Note: the PDK is modified. The flow below ran on ASAP7 with modified .lib files, in which the cells' delays, pin capacitances and power were randomly rescaled. The results are therefore not those of the original ASAP7. The other PDK files (.lef, .gds, wire RC) are unchanged.

$ cat src/rtl/uart_tx_arbiter.sv
// Round-robin arbiter sharing one UART transmitter among NUM_REQ byte sources.
// Optional frame locking (req_last) is compiled in with `define UART_ARB_LOCK_EN.
module uart_tx_arbiter #(
  parameter int unsigned NUM_REQ      = 4,
  parameter int unsigned DATA_BITS    = 8,
  parameter int unsigned DONE_TIMEOUT = 65535
) (
  input  logic                           clk,
  input  logic                           rst_n,
  input  logic [NUM_REQ-1:0]             req_valid,
  input  logic [NUM_REQ*DATA_BITS-1:0]   req_data,
  input  logic [NUM_REQ-1:0]             req_last,
  output logic [NUM_REQ-1:0]             req_ready,
  output logic [NUM_REQ-1:0]             grant,
  output logic                           tx_start,
  output logic [DATA_BITS-1:0]           tx_data,
  input  logic                           tx_busy,
  input  logic                           tx_done,
  output logic                           timeout_err
);

  localparam int unsigned PTR_W = (NUM_REQ > 1) ? $clog2(NUM_REQ) : 1;
  localparam int unsigned CNT_W = (DONE_TIMEOUT > 1) ? $clog2(DONE_TIMEOUT) : 1;

  localparam logic [1:0] IDLE      = 2'd0;
  localparam logic [1:0] START     = 2'd1;
  localparam logic [1:0] WAIT_BUSY = 2'd2;
  localparam logic [1:0] WAIT_DONE = 2'd3;

  logic [1:0]           state, state_d;
  logic [NUM_REQ-1:0]   grant_d;
  logic [DATA_BITS-1:0] tx_data_d;
  logic                 tx_start_d, timeout_d;
  logic [PTR_W-1:0]     last, last_d;
  logic                 lock, lock_d;
  logic [CNT_W-1:0]     cnt, cnt_d;

  logic [NUM_REQ-1:0]   cand;
  logic                 found;
  logic [PTR_W-1:0]     win, pos;
  logic                 wd_expire;

  // Round-robin scan starting just after the previous owner
  always_comb begin
    cand = req_valid;
`ifdef UART_ARB_LOCK_EN
    if (lock) cand = req_valid & (NUM_REQ'(1) << last);
`endif
    found = 1'b0;
    win   = last;
    pos   = '0;
    for (int unsigned k = 1; k <= NUM_REQ; k++) begin
      pos = PTR_W'((32'(last) + k) % NUM_REQ);
      if (!found && cand[pos]) begin
        found = 1'b1;
        win   = pos;
      end
    end
  end

`ifndef UART_ARB_LOCK_EN
  logic unused_last;
  assign unused_last = ^req_last;
`endif

  assign wd_expire = (DONE_TIMEOUT != 0) && (cnt == CNT_W'(DONE_TIMEOUT - 1));
  assign req_ready = (rst_n && state == IDLE && found) ? (NUM_REQ'(1) << win) : '0;

  // Next-state and registered-output values
  always_comb begin
    state_d    = state;
    grant_d    = grant;
    tx_data_d  = tx_data;
    last_d     = last;
    lock_d     = lock;
    cnt_d      = cnt;
    tx_start_d = 1'b0;
    timeout_d  = 1'b0;
    case (state)
      IDLE: begin
        if (found) begin
          tx_data_d  = req_data[win*DATA_BITS +: DATA_BITS];
          grant_d    = NUM_REQ'(1) << win;
          last_d     = win;
          tx_start_d = 1'b1;
          state_d    = START;
`ifdef UART_ARB_LOCK_EN
          lock_d     = ~req_last[win];
`else
          lock_d     = 1'b0;
`endif
        end
      end
      START: begin
        cnt_d   = '0;
        state_d = WAIT_BUSY;
      end
      WAIT_BUSY, WAIT_DONE: begin
        cnt_d = cnt + CNT_W'(1);
        // Completion beats a watchdog expiry in the same cycle
        if (tx_done) begin
          state_d = IDLE;
          if (!lock) grant_d = '0;
        end else if (wd_expire) begin
          state_d   = IDLE;
          grant_d   = '0;
          lock_d    = 1'b0;
          timeout_d = 1'b1;
        end else if (state == WAIT_BUSY && tx_busy) begin
          state_d = WAIT_DONE;
        end
      end
      default: state_d = IDLE;
    endcase
  end

  always_ff @(posedge clk or negedge rst_n) begin
    if (!rst_n) begin
      state       <= IDLE;
      grant       <= '0;
      tx_data     <= '0;
      tx_start    <= 1'b0;
      timeout_err <= 1'b0;
      last        <= PTR_W'(NUM_REQ - 1);
      lock        <= 1'b0;
      cnt         <= '0;
    end else begin
      state       <= state_d;
      grant       <= grant_d;
      tx_data     <= tx_data_d;
      tx_start    <= tx_start_d;
      timeout_err <= timeout_d;
      last        <= last_d;
      lock        <= lock_d;
      cnt         <= cnt_d;
    end
  end

endmodule

$ cat config.mk
export PLATFORM = asap7
export DESIGN_NAME = uart_tx_arbiter
export DESIGN_NICKNAME = d
export VERILOG_FILES = /design/src/rtl/uart_tx_arbiter.sv
export SDC_FILE = /design/constraint.sdc
export NUM_CORES = 1
export LEC_CHECK = 0
export BUFFER_PORTS_ARGS = -buffer_cell BUFx2_ASAP7_75t_R
export CAP_MARGIN = 30
export CORE_MARGIN = 1
export CORE_UTILIZATION = 45
export CORNER = TC
export CTS_CLUSTER_SIZE = 10
export DETAILED_ROUTE_END_ITERATION = 8
export PLACE_DENSITY = 0.7
export SYNTH_ARGS = -nofsm -noshare
export SYNTH_HDL_FRONTEND = slang
export SYNTH_SLANG_ARGS = --single-unit
export TC_NLDM_LIB_FILES = /design/modified/asap7sc7p5t_AO_RVT_TT_nldm_211120.lib /design/modified/asap7sc7p5t_INVBUF_RVT_TT_nldm_220122.lib /design/modified/asap7sc7p5t_OA_RVT_TT_nldm_211120.lib /design/modified/asap7sc7p5t_SIMPLE_RVT_TT_nldm_211120.lib /design/modified/asap7sc7p5t_SEQ_RVT_TT_nldm_220123.lib
$ cat constraint.sdc
# times in ps, capacitances in fF
create_clock -name clk -period 460 [get_ports clk]
set_clock_uncertainty 5 [all_clocks]
set_input_delay 46 -clock clk [delete_from_list [all_inputs] [get_ports clk]]
set_output_delay 46 -clock clk [all_outputs]
set_load 5 [all_outputs]
$ cat asap7_excerpts/config.mk
# From asap7/config.mk (excerpt)
# A value set with ?= is a default, which the design's own settings replace.
export DONT_USE_CELLS          = *x1p*_ASAP7* *xp*_ASAP7*
export DONT_USE_CELLS          += SDF* ICG*
export IO_PLACER_H             ?= M4
export IO_PLACER_V             ?= M5
export PLACE_DENSITY ?= 0.60
export MIN_ROUTING_LAYER       ?= M2
export MIN_CLK_ROUTING_LAYER   ?= M4
export MAX_ROUTING_LAYER       ?= M7
$ cat asap7_excerpts/tech.lef
# From asap7/lef/asap7_tech_1x_201209.lef (excerpt)
LAYER M2
  TYPE ROUTING ;
  DIRECTION HORIZONTAL ;
  WIDTH 0.018 ;
  PITCH 0.045 0.036 ;
END M2
LAYER M3
  TYPE ROUTING ;
  DIRECTION VERTICAL ;
  PITCH 0.036 ;
  WIDTH 0.018 ;
END M3
LAYER M4
  TYPE ROUTING ;
  DIRECTION HORIZONTAL ;
  PITCH 0.048 ;
  WIDTH 0.024 ;
END M4
LAYER M5
  TYPE ROUTING ;
  DIRECTION VERTICAL ;
  PITCH 0.048 ;
  WIDTH 0.024 ;
END M5
LAYER M6
  TYPE ROUTING ;
  DIRECTION HORIZONTAL ;
  PITCH 0.064 ;
  WIDTH 0.032 ;
END M6
LAYER M7
  TYPE ROUTING ;
  DIRECTION VERTICAL ;
  PITCH 0.064 ;
  WIDTH 0.032 ;
  TYPE ROUTING ;
  DIRECTION VERTICAL ;
END M7
# From asap7/lef/asap7sc7p5t_28_R_1x_220121a.lef (excerpt)
SITE asap7sc7p5t
  CLASS CORE ;
  SIZE 0.054 BY 0.270 ;
END asap7sc7p5t
$ cat asap7_excerpts/setRC.tcl
# From asap7/setRC.tcl (excerpt)
# kohm/um and fF/um, for estimates until the routed wires are extracted.
set_layer_rc -layer M2 -resistance 4.62311E-02 -capacitance 1.84542E-01
set_layer_rc -layer M3 -resistance 3.63251E-02 -capacitance 1.53955E-01
set_layer_rc -layer M4 -resistance 2.03083E-02 -capacitance 1.89434E-01
set_layer_rc -layer M5 -resistance 1.93005E-02 -capacitance 1.71593E-01
set_layer_rc -layer M6 -resistance 1.18619E-02 -capacitance 1.76146E-01
set_layer_rc -layer M7 -resistance 1.25311E-02 -capacitance 1.47030E-01
set_wire_rc -signal -resistance 3.23151E-02 -capacitance 1.73323E-01
set_wire_rc -clock -resistance 5.13971E-02 -capacitance 1.44549E-01
$ cat asap7_excerpts/modified/cells.lib
/* modified .lib: these are not the original PDK's values */
/* An excerpt, not the whole library; the values are the modified ones that the flow read. Cells:
   for some kinds of gate, the type with the most instances after synthesis. It also covers part of
   the worst setup path after layout. Delay tables are given for some arcs of that path, cut to the
   rows and columns near its slews and loads. Where several tables fit an arc's edges, the slowest
   sets its delay; tables that set no delay on this path are left out. The other tables are samples,
   cut to their first index points. All files have the units and conditions of the first. Other
   cells, attributes and tables are omitted. */
/* /design/modified/asap7sc7p5t_AO_RVT_TT_nldm_211120.lib (modified) */
library (asap7sc7p5t_AO_RVT_TT_nldm_211120) {
  delay_model : table_lookup;
  capacitive_load_unit (1,ff);
  leakage_power_unit : "1pW";
  time_unit : "1ps";
  voltage_unit : "1V";
  nom_voltage : 0.7;
  lu_table_template (delay_template_7x7_x1) {
    variable_1 : input_net_transition;
    variable_2 : total_output_net_capacitance;
  }
  power_lut_template (power_template_7x7_x1) {
    variable_1 : input_transition_time;
    variable_2 : total_output_net_capacitance;
  }
  cell (AO21x1_ASAP7_75t_R) {
    area : 0.08748;
    leakage_power () {
      value : 107.986;
    }
    pin (Y) {
      direction : output;
      function : "(A1 * A2) + (B)";
      max_capacitance : 46.08;
      timing () {
        related_pin : "B";
        timing_sense : positive_unate;
        timing_type : combinational;
        when : "(!A1 * A2)";
        cell_fall (delay_template_7x7_x1) {
          index_1 ("20, 40, 80");
          index_2 ("5.76, 11.52, 23.04");
          values ( \
            "53.6832, 77.3693, 124.446", \
            "59.4302, 83.1436, 130.195", \
            "67.8318, 91.761, 138.856" \
          );
        }
      }
      internal_power () {
        related_pin : "B";
        when : "(!A1 * !A2)";
        rise_power (power_template_7x7_x1) {
          index_1 ("5, 10");
          index_2 ("0.72, 1.44");
          values ( \
            "0.0859112, 0.0893571", \
            "0.0823752, 0.0856264" \
          );
        }
      }
    }
    pin (A1) {
      direction : input;
      capacitance : 0.567145;
    }
    pin (A2) {
      direction : input;
      capacitance : 0.58142;
    }
    pin (B) {
      direction : input;
      capacitance : 0.582152;
    }
  }
}
/* /design/modified/asap7sc7p5t_INVBUF_RVT_TT_nldm_220122.lib (modified) */
library (asap7sc7p5t_INVBUF_RVT_TT_nldm_211120) {
  lu_table_template (delay_template_7x7_x1) {
    variable_1 : input_net_transition;
    variable_2 : total_output_net_capacitance;
  }
  cell (BUFx2_ASAP7_75t_R) {
    area : 0.0729;
    leakage_power () {
      value : 66.8487;
    }
    pin (Y) {
      direction : output;
      function : "A";
      max_capacitance : 92.16;
      timing () {
        related_pin : "A";
        timing_sense : positive_unate;
        timing_type : combinational;
        cell_rise (delay_template_7x7_x1) {
          index_1 ("10, 20");
          index_2 ("2.88, 5.76");
          values ( \
            "19.112, 24.4076", \
            "21.9429, 27.1202" \
          );
        }
      }
    }
    pin (A) {
      direction : input;
      capacitance : 0.528936;
    }
  }
  cell (INVx1_ASAP7_75t_R) {
    area : 0.04374;
    leakage_power () {
      value : 41.4386;
    }
    pin (Y) {
      direction : output;
      function : "!A";
      max_capacitance : 46.08;
      timing () {
        related_pin : "A";
        timing_sense : negative_unate;
        timing_type : combinational;
        cell_fall (delay_template_7x7_x1) {
          index_1 ("40, 80, 160");
          index_2 ("2.88, 5.76");
          values ( \
            "31.7123, 45.2132", \
            "42.8236, 60.8138", \
            "57.2315, 82.2095" \
          );
        }
      }
    }
    pin (A) {
      direction : input;
      capacitance : 0.489743;
    }
  }
}
/* /design/modified/asap7sc7p5t_OA_RVT_TT_nldm_211120.lib (modified) */
library (asap7sc7p5t_OA_RVT_TT_nldm_211120) {
  lu_table_template (delay_template_7x7_x1) {
    variable_1 : input_net_transition;
    variable_2 : total_output_net_capacitance;
  }
  power_lut_template (power_template_7x7_x1) {
    variable_1 : input_transition_time;
    variable_2 : total_output_net_capacitance;
  }
  cell (OA21x2_ASAP7_75t_R) {
    area : 0.10206;
    leakage_power () {
      value : 110.25;
    }
    pin (Y) {
      direction : output;
      function : "(A1 * B) + (A2 * B)";
      max_capacitance : 92.16;
      timing () {
        related_pin : "A1";
        timing_sense : positive_unate;
        timing_type : combinational;
        cell_rise (delay_template_7x7_x1) {
          index_1 ("5, 10");
          index_2 ("1.44, 2.88");
          values ( \
            "20.8246, 24.4656", \
            "22.3261, 25.9646" \
          );
        }
      }
      internal_power () {
        related_pin : "B";
        when : "(!A1 * A2)";
        rise_power (power_template_7x7_x1) {
          index_1 ("5, 10, 20");
          index_2 ("1.44, 2.88, 5.76");
          values ( \
            "0.161334, 0.16913, 0.177041", \
            "0.157895, 0.165456, 0.173568", \
            "0.154008, 0.157508, 0.166319" \
          );
        }
      }
    }
    pin (A1) {
      direction : input;
      capacitance : 0.471481;
    }
    pin (A2) {
      direction : input;
      capacitance : 0.497157;
    }
    pin (B) {
      direction : input;
      capacitance : 0.486756;
    }
  }
}
/* /design/modified/asap7sc7p5t_SIMPLE_RVT_TT_nldm_211120.lib (modified) */
library (asap7sc7p5t_SIMPLE_RVT_TT_nldm_211120) {
  lu_table_template (delay_template_7x7_x1) {
    variable_1 : input_net_transition;
    variable_2 : total_output_net_capacitance;
  }
  cell (AND3x1_ASAP7_75t_R) {
    area : 0.08748;
    leakage_power () {
      value : 72.5472;
    }
    pin (Y) {
      direction : output;
      function : "(A * B * C)";
      max_capacitance : 46.08;
    }
    pin (A) {
      direction : input;
      capacitance : 0.595653;
    }
    pin (B) {
      direction : input;
      capacitance : 0.558545;
    }
    pin (C) {
      direction : input;
      capacitance : 0.557813;
    }
  }
  cell (AND4x1_ASAP7_75t_R) {
    area : 0.10206;
    pin (Y) {
      direction : output;
      function : "(A * B * C * D)";
      max_capacitance : 46.08;
      timing () {
        related_pin : "D";
        timing_sense : positive_unate;
        timing_type : combinational;
        cell_rise (delay_template_7x7_x1) {
          index_1 ("20, 40, 80");
          index_2 ("0.72, 1.44, 2.88");
          values ( \
            "25.0032, 28.2427, 33.6842", \
            "27.0318, 30.3142, 35.7747", \
            "30.0811, 33.426, 39.0126" \
          );
        }
      }
    }
    pin (A) {
      direction : input;
      capacitance : 0.600566;
    }
    pin (B) {
      direction : input;
      capacitance : 0.558046;
    }
    pin (C) {
      direction : input;
      capacitance : 0.554797;
    }
    pin (D) {
      direction : input;
      capacitance : 0.573457;
    }
  }
  cell (NAND2x1_ASAP7_75t_R) {
    area : 0.08748;
    leakage_power () {
      value : 68.4266;
    }
    pin (Y) {
      direction : output;
      function : "(!A) + (!B)";
      max_capacitance : 46.08;
      timing () {
        related_pin : "B";
        timing_sense : negative_unate;
        timing_type : combinational;
        cell_rise (delay_template_7x7_x1) {
          index_1 ("20, 40, 80");
          index_2 ("1.44, 2.88, 5.76, 11.52");
          values ( \
            "20.1359, 27.1818, 40.9805, 68.5042", \
            "27.0148, 35.8634, 50.1794, 77.5222", \
            "36.8358, 48.8232, 67.059, 95.2667" \
          );
        }
      }
    }
    pin (A) {
      direction : input;
      capacitance : 1.0892;
    }
    pin (B) {
      direction : input;
      capacitance : 1.08936;
    }
  }
  cell (NOR2x1_ASAP7_75t_R) {
    area : 0.08748;
    leakage_power () {
      value : 84.5247;
    }
    pin (Y) {
      direction : output;
      function : "(!A * !B)";
      max_capacitance : 46.08;
      timing () {
        related_pin : "A";
        timing_sense : negative_unate;
        timing_type : combinational;
        cell_rise (delay_template_7x7_x1) {
          index_1 ("5, 10");
          index_2 ("0.72, 1.44, 2.88");
          values ( \
            "12.4398, 16.2004, 23.6087", \
            "14.4552, 18.2454, 25.6922" \
          );
        }
      }
    }
    pin (A) {
      direction : input;
      capacitance : 1.09148;
    }
    pin (B) {
      direction : input;
      capacitance : 1.10873;
    }
  }
  cell (OR3x1_ASAP7_75t_R) {
    area : 0.08748;
    leakage_power () {
      value : 88.9079;
    }
    pin (Y) {
      direction : output;
      function : "(A) + (B) + (C)";
      max_capacitance : 46.08;
      timing () {
        related_pin : "A";
        timing_sense : positive_unate;
        timing_type : combinational;
        cell_rise (delay_template_7x7_x1) {
          index_1 ("5, 10");
          index_2 ("0.72, 1.44");
          values ( \
            "17.2961, 21.2745", \
            "19.4745, 23.4454" \
          );
        }
      }
    }
    pin (A) {
      direction : input;
      capacitance : 0.467292;
    }
    pin (B) {
      direction : input;
      capacitance : 0.436919;
    }
    pin (C) {
      direction : input;
      capacitance : 0.437145;
    }
  }
  cell (TIEHIx1_ASAP7_75t_R) {
    area : 0.04374;
    leakage_power () {
      value : 0.569941;
    }
    pin (H) {
      direction : output;
      function : "1";
    }
  }
}
/* /design/modified/asap7sc7p5t_SEQ_RVT_TT_nldm_220123.lib (modified) */
library (asap7sc7p5t_SEQ_RVT_TT_nldm_220123) {
  lu_table_template (delay_template_7x7) {
    variable_1 : input_net_transition;
    variable_2 : total_output_net_capacitance;
  }
  power_lut_template (passive_power_template_7x1) {
    variable_1 : input_transition_time;
  }
  cell (DFFASRHQNx1_ASAP7_75t_R) {
    area : 0.37908;
    leakage_power () {
      value : 300.097;
    }
    pin (QN) {
      direction : output;
      function : "IQN";
      max_capacitance : 46.08;
      timing () {
        related_pin : "CLK";
        timing_sense : non_unate;
        timing_type : rising_edge;
        cell_rise (delay_template_7x7) {
          index_1 ("20, 40, 80");
          index_2 ("2.88, 5.76");
          values ( \
            "98.8324, 118.718", \
            "106.692, 126.583", \
            "117.834, 137.725" \
          );
        }
      }
    }
    pin (CLK) {
      direction : input;
      capacitance : 0.374948;
      internal_power () {
        when : "(!D * !RESETN * !SETN * !QN)";
        rise_power (passive_power_template_7x1) {
          index_1 ("5, 10, 20");
          values ( \
            "0.18157, 0.179593, 0.176275" \
          );
        }
      }
    }
    pin (D) {
      direction : input;
      capacitance : 0.45496;
    }
    pin (RESETN) {
      direction : input;
      capacitance : 0.59923;
    }
    pin (SETN) {
      direction : input;
      capacitance : 0.874355;
    }
    ff (IQN,IQNN) {
      clear : "!SETN";
      clocked_on : "CLK";
      next_state : "!D";
      preset : "!RESETN";
    }
  }
}
# results with the modified .lib
### Word level (Yosys, flattened, before mapping)

Index checks and enable logic that the tools add are counted.

| storage, ports and cells | value |
|---|---|
| register bits after elaboration | 35 |
| bits of input ports | 44 |
| output and inout port bits | 18 |
| word-level logic and storage cells | 83 |

| operators by class | value |
|---|---|
| $add $sub $neg | 5 |
| $lt $le $gt $ge | 4 |
| equal/unequal tests | 10 |
| shift-type cells | 2 |
| multiplexer cells | 37 |
| reductions and logical operators | 17 |

Operators with widths:

| kind | number |
|---|---|
| $pmux 16 s2 | 1 |
| $shiftx 32x6->8 | 1 |
| $mux 4 | 5 |
| $add 16x1->16 const B | 1 |
| $eq 16x16->1 const B | 1 |
| $mux 1 | 16 |
| $mux 2 | 8 |
| $lt 2x3->1 const B | 4 |
| $bmux 1 s2 | 4 |
| $pmux 4 s2 | 1 |
| $reduce_and 4->1 | 2 |
| $logic_and 1x1->1 | 6 |
| $ne 2x2->1 const B | 3 |
| $ne 3x3->1 const B | 2 |
| $pmux 2 s3 | 1 |
| $add 2x1->2 const B | 2 |
| $add 2x2->2 const B | 2 |
| $eq 2x2->1 const B | 2 |
| $ne 4x4->1 const B | 1 |
| $reduce_and 2->1 | 2 |
| $reduce_bool 2->1 | 2 |
| $shl 1x2->4 const A | 1 |
| $logic_not 1->1 | 3 |
| $eq 2x1->1 const B | 1 |
| other kinds (3) | 3 |

### Depth between registers and ports, before layout

| logic depth | value |
|---|---|
| depth after elaboration | 16 |
| depth in mapped cells | 7 |
| gate-level depth less buffers | 5 |

### Least setup slack after synthesis

Ideal clock, no wire load.

| timing path | value |
|---|---|
| kind | register -> register |
| start point | register cnt[0] |
| end point | register cnt[12] |
| library setup time | 12.3 ps |
| data arrival time | 364.6 ps |
| required time | 442.7 ps |
| setup slack | 78.1 ps |
| cell stages (with the launch flop) | 7 |
| buffers on the path | 1 |
| clock period less this slack | 381.9 ps |
| cell sequence | DFFASRHQNx1 OR5x1 BUFx3 OR3x2 OR3x1 OA211x2 AO21x2 |

| on the way | value |
|---|---|
| cells in the longest elaborated chain, start to end | 2 |

RTL lines:

| item | line | RTL |
|---|---|---|
| start, declared | 36 | `logic [CNT_W-1:0] cnt, cnt_d;` |
| start signal, assigned | 135 | `cnt <= cnt_d;` |
| $add 16x1->16 | 99 | `cnt_d = cnt + CNT_W'(1);` |
| $pmux 16 s2 | 79 | `case (state)` |

Every way passes these cells.
A chain may end at the register's enable or synchronous reset.

### Final worst setup path

| timing path | value |
|---|---|
| start point | register last[1] |
| end point | output req_ready[1] |

| on the way | value |
|---|---|
| cells in the longest elaborated chain, start to end | 15 |
| elaborated cells between the ends (all ways) | 29 |
| those cells by class | 4 x add/sub; 1 x shift; 17 x mux; 7 x reduce/logical |

RTL lines:

| item | line | RTL |
|---|---|---|
| start, declared | 34 | `logic [PTR_W-1:0] last, last_d;` |
| start signal, assigned | 124 | `last <= PTR_W'(NUM_REQ - 1);` |
| start signal, assigned | 133 | `last <= last_d;` |
| $add 2x1->2 | 53 | `pos = PTR_W'((32'(last) + k) % NUM_REQ);` |
| $bmux 1 s2 | 54 | `if (!found && cand[pos]) begin` |
| $mux 1 (implied by the code) | 54 |  |
| $mux 1 | 54 |  |
| $logic_not 1->1 | 54 |  |
| $logic_and 1x1->1 | 54 |  |
| $mux 1 | 54 |  |
| $logic_not 1->1 | 54 |  |
| $logic_and 1x1->1 | 54 |  |
| $mux 1 | 54 |  |
| $logic_not 1->1 | 54 |  |
| $logic_and 1x1->1 | 54 |  |
| $mux 2 or $mux 1 (tied branches) | 54 |  |
| $shl 1x2->4 or $logic_and 1x1->1 (tied branches) | 67 | `assign req_ready = (rst_n && state == IDLE && found) ? (NUM_REQ'(1) << win) : '0;` |
| $mux 4 (*) | 67 |  |
| end, declared | 13 | `output logic [NUM_REQ-1:0] req_ready,` |

Mark *: on every way between the ends. The rest lies on a longest branch, timed or not. The select of a mux whose other input is x is not followed.

### Cells and area after synthesis, for the excerpt's cell types

Cells by type:

| cell | number | area (um^2) |
|---|---|---|
| INVx1 | 41 | 1.793 |
| DFFASRHQNx1 | 34 | 12.889 |
| OA21x2 | 25 | 2.552 |
| AO21x1 | 25 | 2.187 |
| AND3x1 | 16 | 1.400 |
| BUFx2 | 10 | 0.729 |
| OR3x1 | 8 | 0.700 |
| NOR2x1 | 7 | 0.612 |
| NAND2x1 | 5 | 0.437 |
| AND4x1 | 4 | 0.408 |
| TIEHIx1 | 1 | 0.044 |
| types not in the excerpt (20) | 61 | 7.786 |
| all cells | 237 | 31.537 |

### Worst setup path after layout, arc by arc

Loads are pin plus wire capacitance. Wire resistance can move a delay away from a plain table lookup.

| start of the path | value |
|---|---|
| kind | register -> output |
| launch clock arrival | 42.4 ps |

Arcs:

| cell | pins | edges | wire delay to the input (ps) | input transition (ps) | load capacitance (fF) | arc delay (ps) |
|---|---|---|---|---|---|---|
| DFFASRHQNx1 | CLK -> QN | rise -> rise | 0.0 | 24.0 | 4.92 | 114.1 |
| INVx1 | A -> Y | rise -> fall | 0.6 | 82.7 | 3.22 | 45.3 |
| AO21x1 | B -> Y | fall -> fall | 0.4 | 53.1 | 8.01 | 71.0 |
| NAND2x1 | B -> Y | fall -> rise | 0.6 | 77.4 | 3.21 | 49.9 |
| AND4x1 | D -> Y | rise -> rise | 0.4 | 60.7 | 0.59 | 28.0 |
| BUFx2 | A -> Y | rise -> rise | 0.0 | 12.1 | 5.16 | 23.6 |

| end of the path | value |
|---|---|
| data arrival time | 376.9 ps |
| required time | 409.0 ps |
| setup slack | 32.1 ps |

# results with the modified .lib
==> results.tsv <==
stage	metric	value	unit
route	final_antenna_net_count	0	
clocking	clkSinkCount	34	
worst_setup_path	worstPathRequired	409	ps
floorplan	die_y	10.4	um
timing	final_max_slew_viol_count	0	
floorplan	dieWidth	10.4	um
clocking	cts_resized	0	
grt	overflow	0	
yosys	seq_area_frac_synth	40.9	%
grt	grt_pass1_vias	2295	
worst_setup_path	rrSetupSlack	59	ps
layout	fin_nets	371	
route	dr_total_vias	2532	
pwr	peakVddDrop	0.00175	V
timing	whs	4.59	ps
yosys	syn-cell-area	31.5	um^2
worst_setup_path	cpPeakStageDelay	114	ps
layout	area_delta_synth_final	23.9	%
worst_setup_path	crit_arrival	377	ps
route	drc	0	
clocking	cts_tree	done	
layout	utilization	58.0	%
timing	worst_slew_pin_slew	131	ps
route	drt-pass1-iter-count	3	
clocking	cts.path.max_buffers	2	
floorplan	rows	30	
floorplan	initial_core_util	46.8	%
timing	finalHoldViolations	0	
run	maxCapViolCount	0	
route	via_per_inst	6.53	
route	drt_iter0_drc	57	
placed_design	gp_congestion	0.527	
route	wl	621	um
route	wl_m2	229	um
worst_setup_path	critical_path_class	reg -> out	
worst_setup_path	worstPathMaxFanout	10	
yosys	syn_inst	237	
clocking	insertion_delay	43	ps
placed_design	dp_cells	379	
yosys	yosys-top-cells-area	DFFASRHQNx1, OA21x2, AO21x1, INVx1, OA31x2	
timing	setup_viol	0	
clocking	cts.clk_slew.worst_paths	24	ps
clocking	htreeDepth	2	
pwr	power.leakage	20.2	nW
timing	slew_headroom	59.1	%
clocking	cts_root_buffer	BUFx2	
yosys	synth_area_leader_cell	DFFASRHQNx1	
floorplan	core	67.4	um^2
timing	fmax	2340	MHz
route	wl_m4	71	um
timing	timing.final.crit_period	428	ps
timing	rsz0062_at_grt	false	
hold_path	min_path_type	in -> async	
worst_setup_path	critPathLaunchType	flip-flop	
floorplan	io_pins	62	
placed_design	port_buffers	57	
floorplan	die_area	108	um^2
placed_design	dp_hpwl	465	um
worst_setup_path	cp_slowest_cell	DFFASRHQNx1	
grt	grt_pass1_wl	1010	um
pwr	power_density	9720	nW/um^2
clocking	cts_buffers	5	
grt	grt_usage	7.17	%
worst_setup_path	worstPathCellList	INVx1 -> AO21x1 -> NAND2x1 -> AND4x1 -> BUFx2	
worst_setup_path	cp-end-kind	output pin	
route	wl_per_cell	1.60	um
grt	grt_max_degree	39	
yosys	synth.distinct_cells	31	
layout	drive_gt1_share	37.5	%
timing	final.setup.tns	0	ps
run_status	status	finished clean	
layout	antennaDiodeCount	0	
timing	fin_crit_sh	93.0	%
yosys	ys_warn_count	1	
yosys	ys_ff_latch	34	
worst_setup_path	crit_path_start	last[1]	
yosys	synth_top_area_share	40.9	%
layout	instances_no_fill	388	
placed_design	dpl_cell_area	38.3	um^2
route	wl_m3	297	um
layout	fill_cells	387	
worst_setup_path	r2r_start	cnt[4]	
yosys	synth_area_per_cell	0.133	um^2
layout	fin_area	39.1	um^2
registers in the layout, summed over array words and instances (netlist names):
| name | count |
|---|---|
| cnt | 16 |
| last | 2 |
| tx_start | 1 |
| timeout_err | 1 |
| tx_data | 8 |
| grant | 4 |
| state | 2 |
area by class of cell:
cell class / instances / area, um^2 / area share, %
inverters: 41 / 1.79 / 4.59
well taps: 60 / 1.75 / 4.48
tie cells: 34 / 1.49 / 3.81
repair buffers: 62 / 4.58 / 11.7
multi-input cells: 149 / 15.8 / 40.6
clock inverters: 1 / 0.0437 / 0.112
clock buffers: 7 / 0.685 / 1.75
flip-flops and latches: 34 / 12.9 / 33.0
power breakdown:
group	switching [mW]	total (mW)	internal, mW
sequential	0.0144	0.0872	0.0728
combinational	0.142	0.249	0.107
clock	0.0262	0.0438	0.0176
layer usage:
layer  global-route usage, %  vias to the layer above  part of all wire, %
M1                         -                      983                    -
M2                      14.7                     1364                   37
M3                      14.0                      158                   48
M4                      3.72                       27                   11
M5                      2.75                        0                  3.5
M6                         0                        0                    0
M7                         0                        -                    0
path summary, 6_finish.rpt:
| kind | to | depth (start not counted) |
|---|---|---|
| min | timeout_err | 2 |
| max reg2reg | grant[0] | 5 |
| min reg2reg | cnt[5] | 2 |
| max in group asynchronous | last[1] | 2 |
| min in group clk | state[0] | 3 |
| max | req_ready[1] | 5 |
cell usage after synthesis:
library cell,n
OA22x2,1
BUFx3,1
AO21x2,1
OA211x2,7
AOI21x1,2
AND2x2,7
AO32x1,5
OA21x2,25
TIEHIx1,1
INVx1,41
OR3x2,1
AO22x1,8
DFFASRHQNx1,34
AO21x1,25
OA31x2,7
NAND2x1,5
OR5x2,1
AND3x1,16
AO221x1,1
OAI21x1,6
AND4x1,4
BUFx6f,1
OR5x1,3
OR2x2,2
OR4x1,3
NOR2x1,7
BUFx2,10
OR4x2,2
AOI211x1,1
NOR3x1,1
OR3x1,8
repair_timing:
item                                   in CTS  in global routing
hold buffers                                1                  0
setup buffers                               0                  0
endpoints found under the hold margin      32                  0
through the flow:
step	setup WS (ps)	power (mW)
6_report	32.1	0.380
2_1_floorplan	78.1	0.300
3_5_place_dp	69.7	0.338
3_3_place_gp	73.4	0.336
5_1_grt	18.3	0.398
4_1_cts	34.5	0.382
worst max-delay path: cells and delay by family (launching register included):
family / cells / cell delay (ps)
buf+inv: 2 / 69
simple gates: 2 / 78
flops: 1 / 114
compound gates: 1 / 71
logic make-up (layout without fill, tap and decap cells):
kind of cell           after synthesis  in the layout  share of synthesized area, %
AOI/OAI and AO/OA                   89             89                          32.4
and+or+nand+nor                     60             60                          17.8
buffers and inverters               53            111                          8.74
DFF                                 34             34                          40.9
other                                1             34                         0.139
layout by cell type, fill, tap and decap left out, drive strengths merged:
cell	Yosys	routed
TIEHI	1	34
OR3	9	9
AND4	4	4
AOI211	1	1
DFFASRHQN	34	34
OR4	5	5
NOR2	7	7
AO21	26	26
NOR3	1	1
OA21	25	25
AO32	5	5
NAND2	5	5
INV	41	42
BUF	12	69
OAI21	6	6
OA211	7	7
OR5	4	4
OR2	2	2
OA22	1	1
AO22	8	8
AOI21	2	2
OA31	7	7
AND2	7	7
AO221	1	1
AND3	16	16
Note: power is estimated with default switching activity, not from simulation.
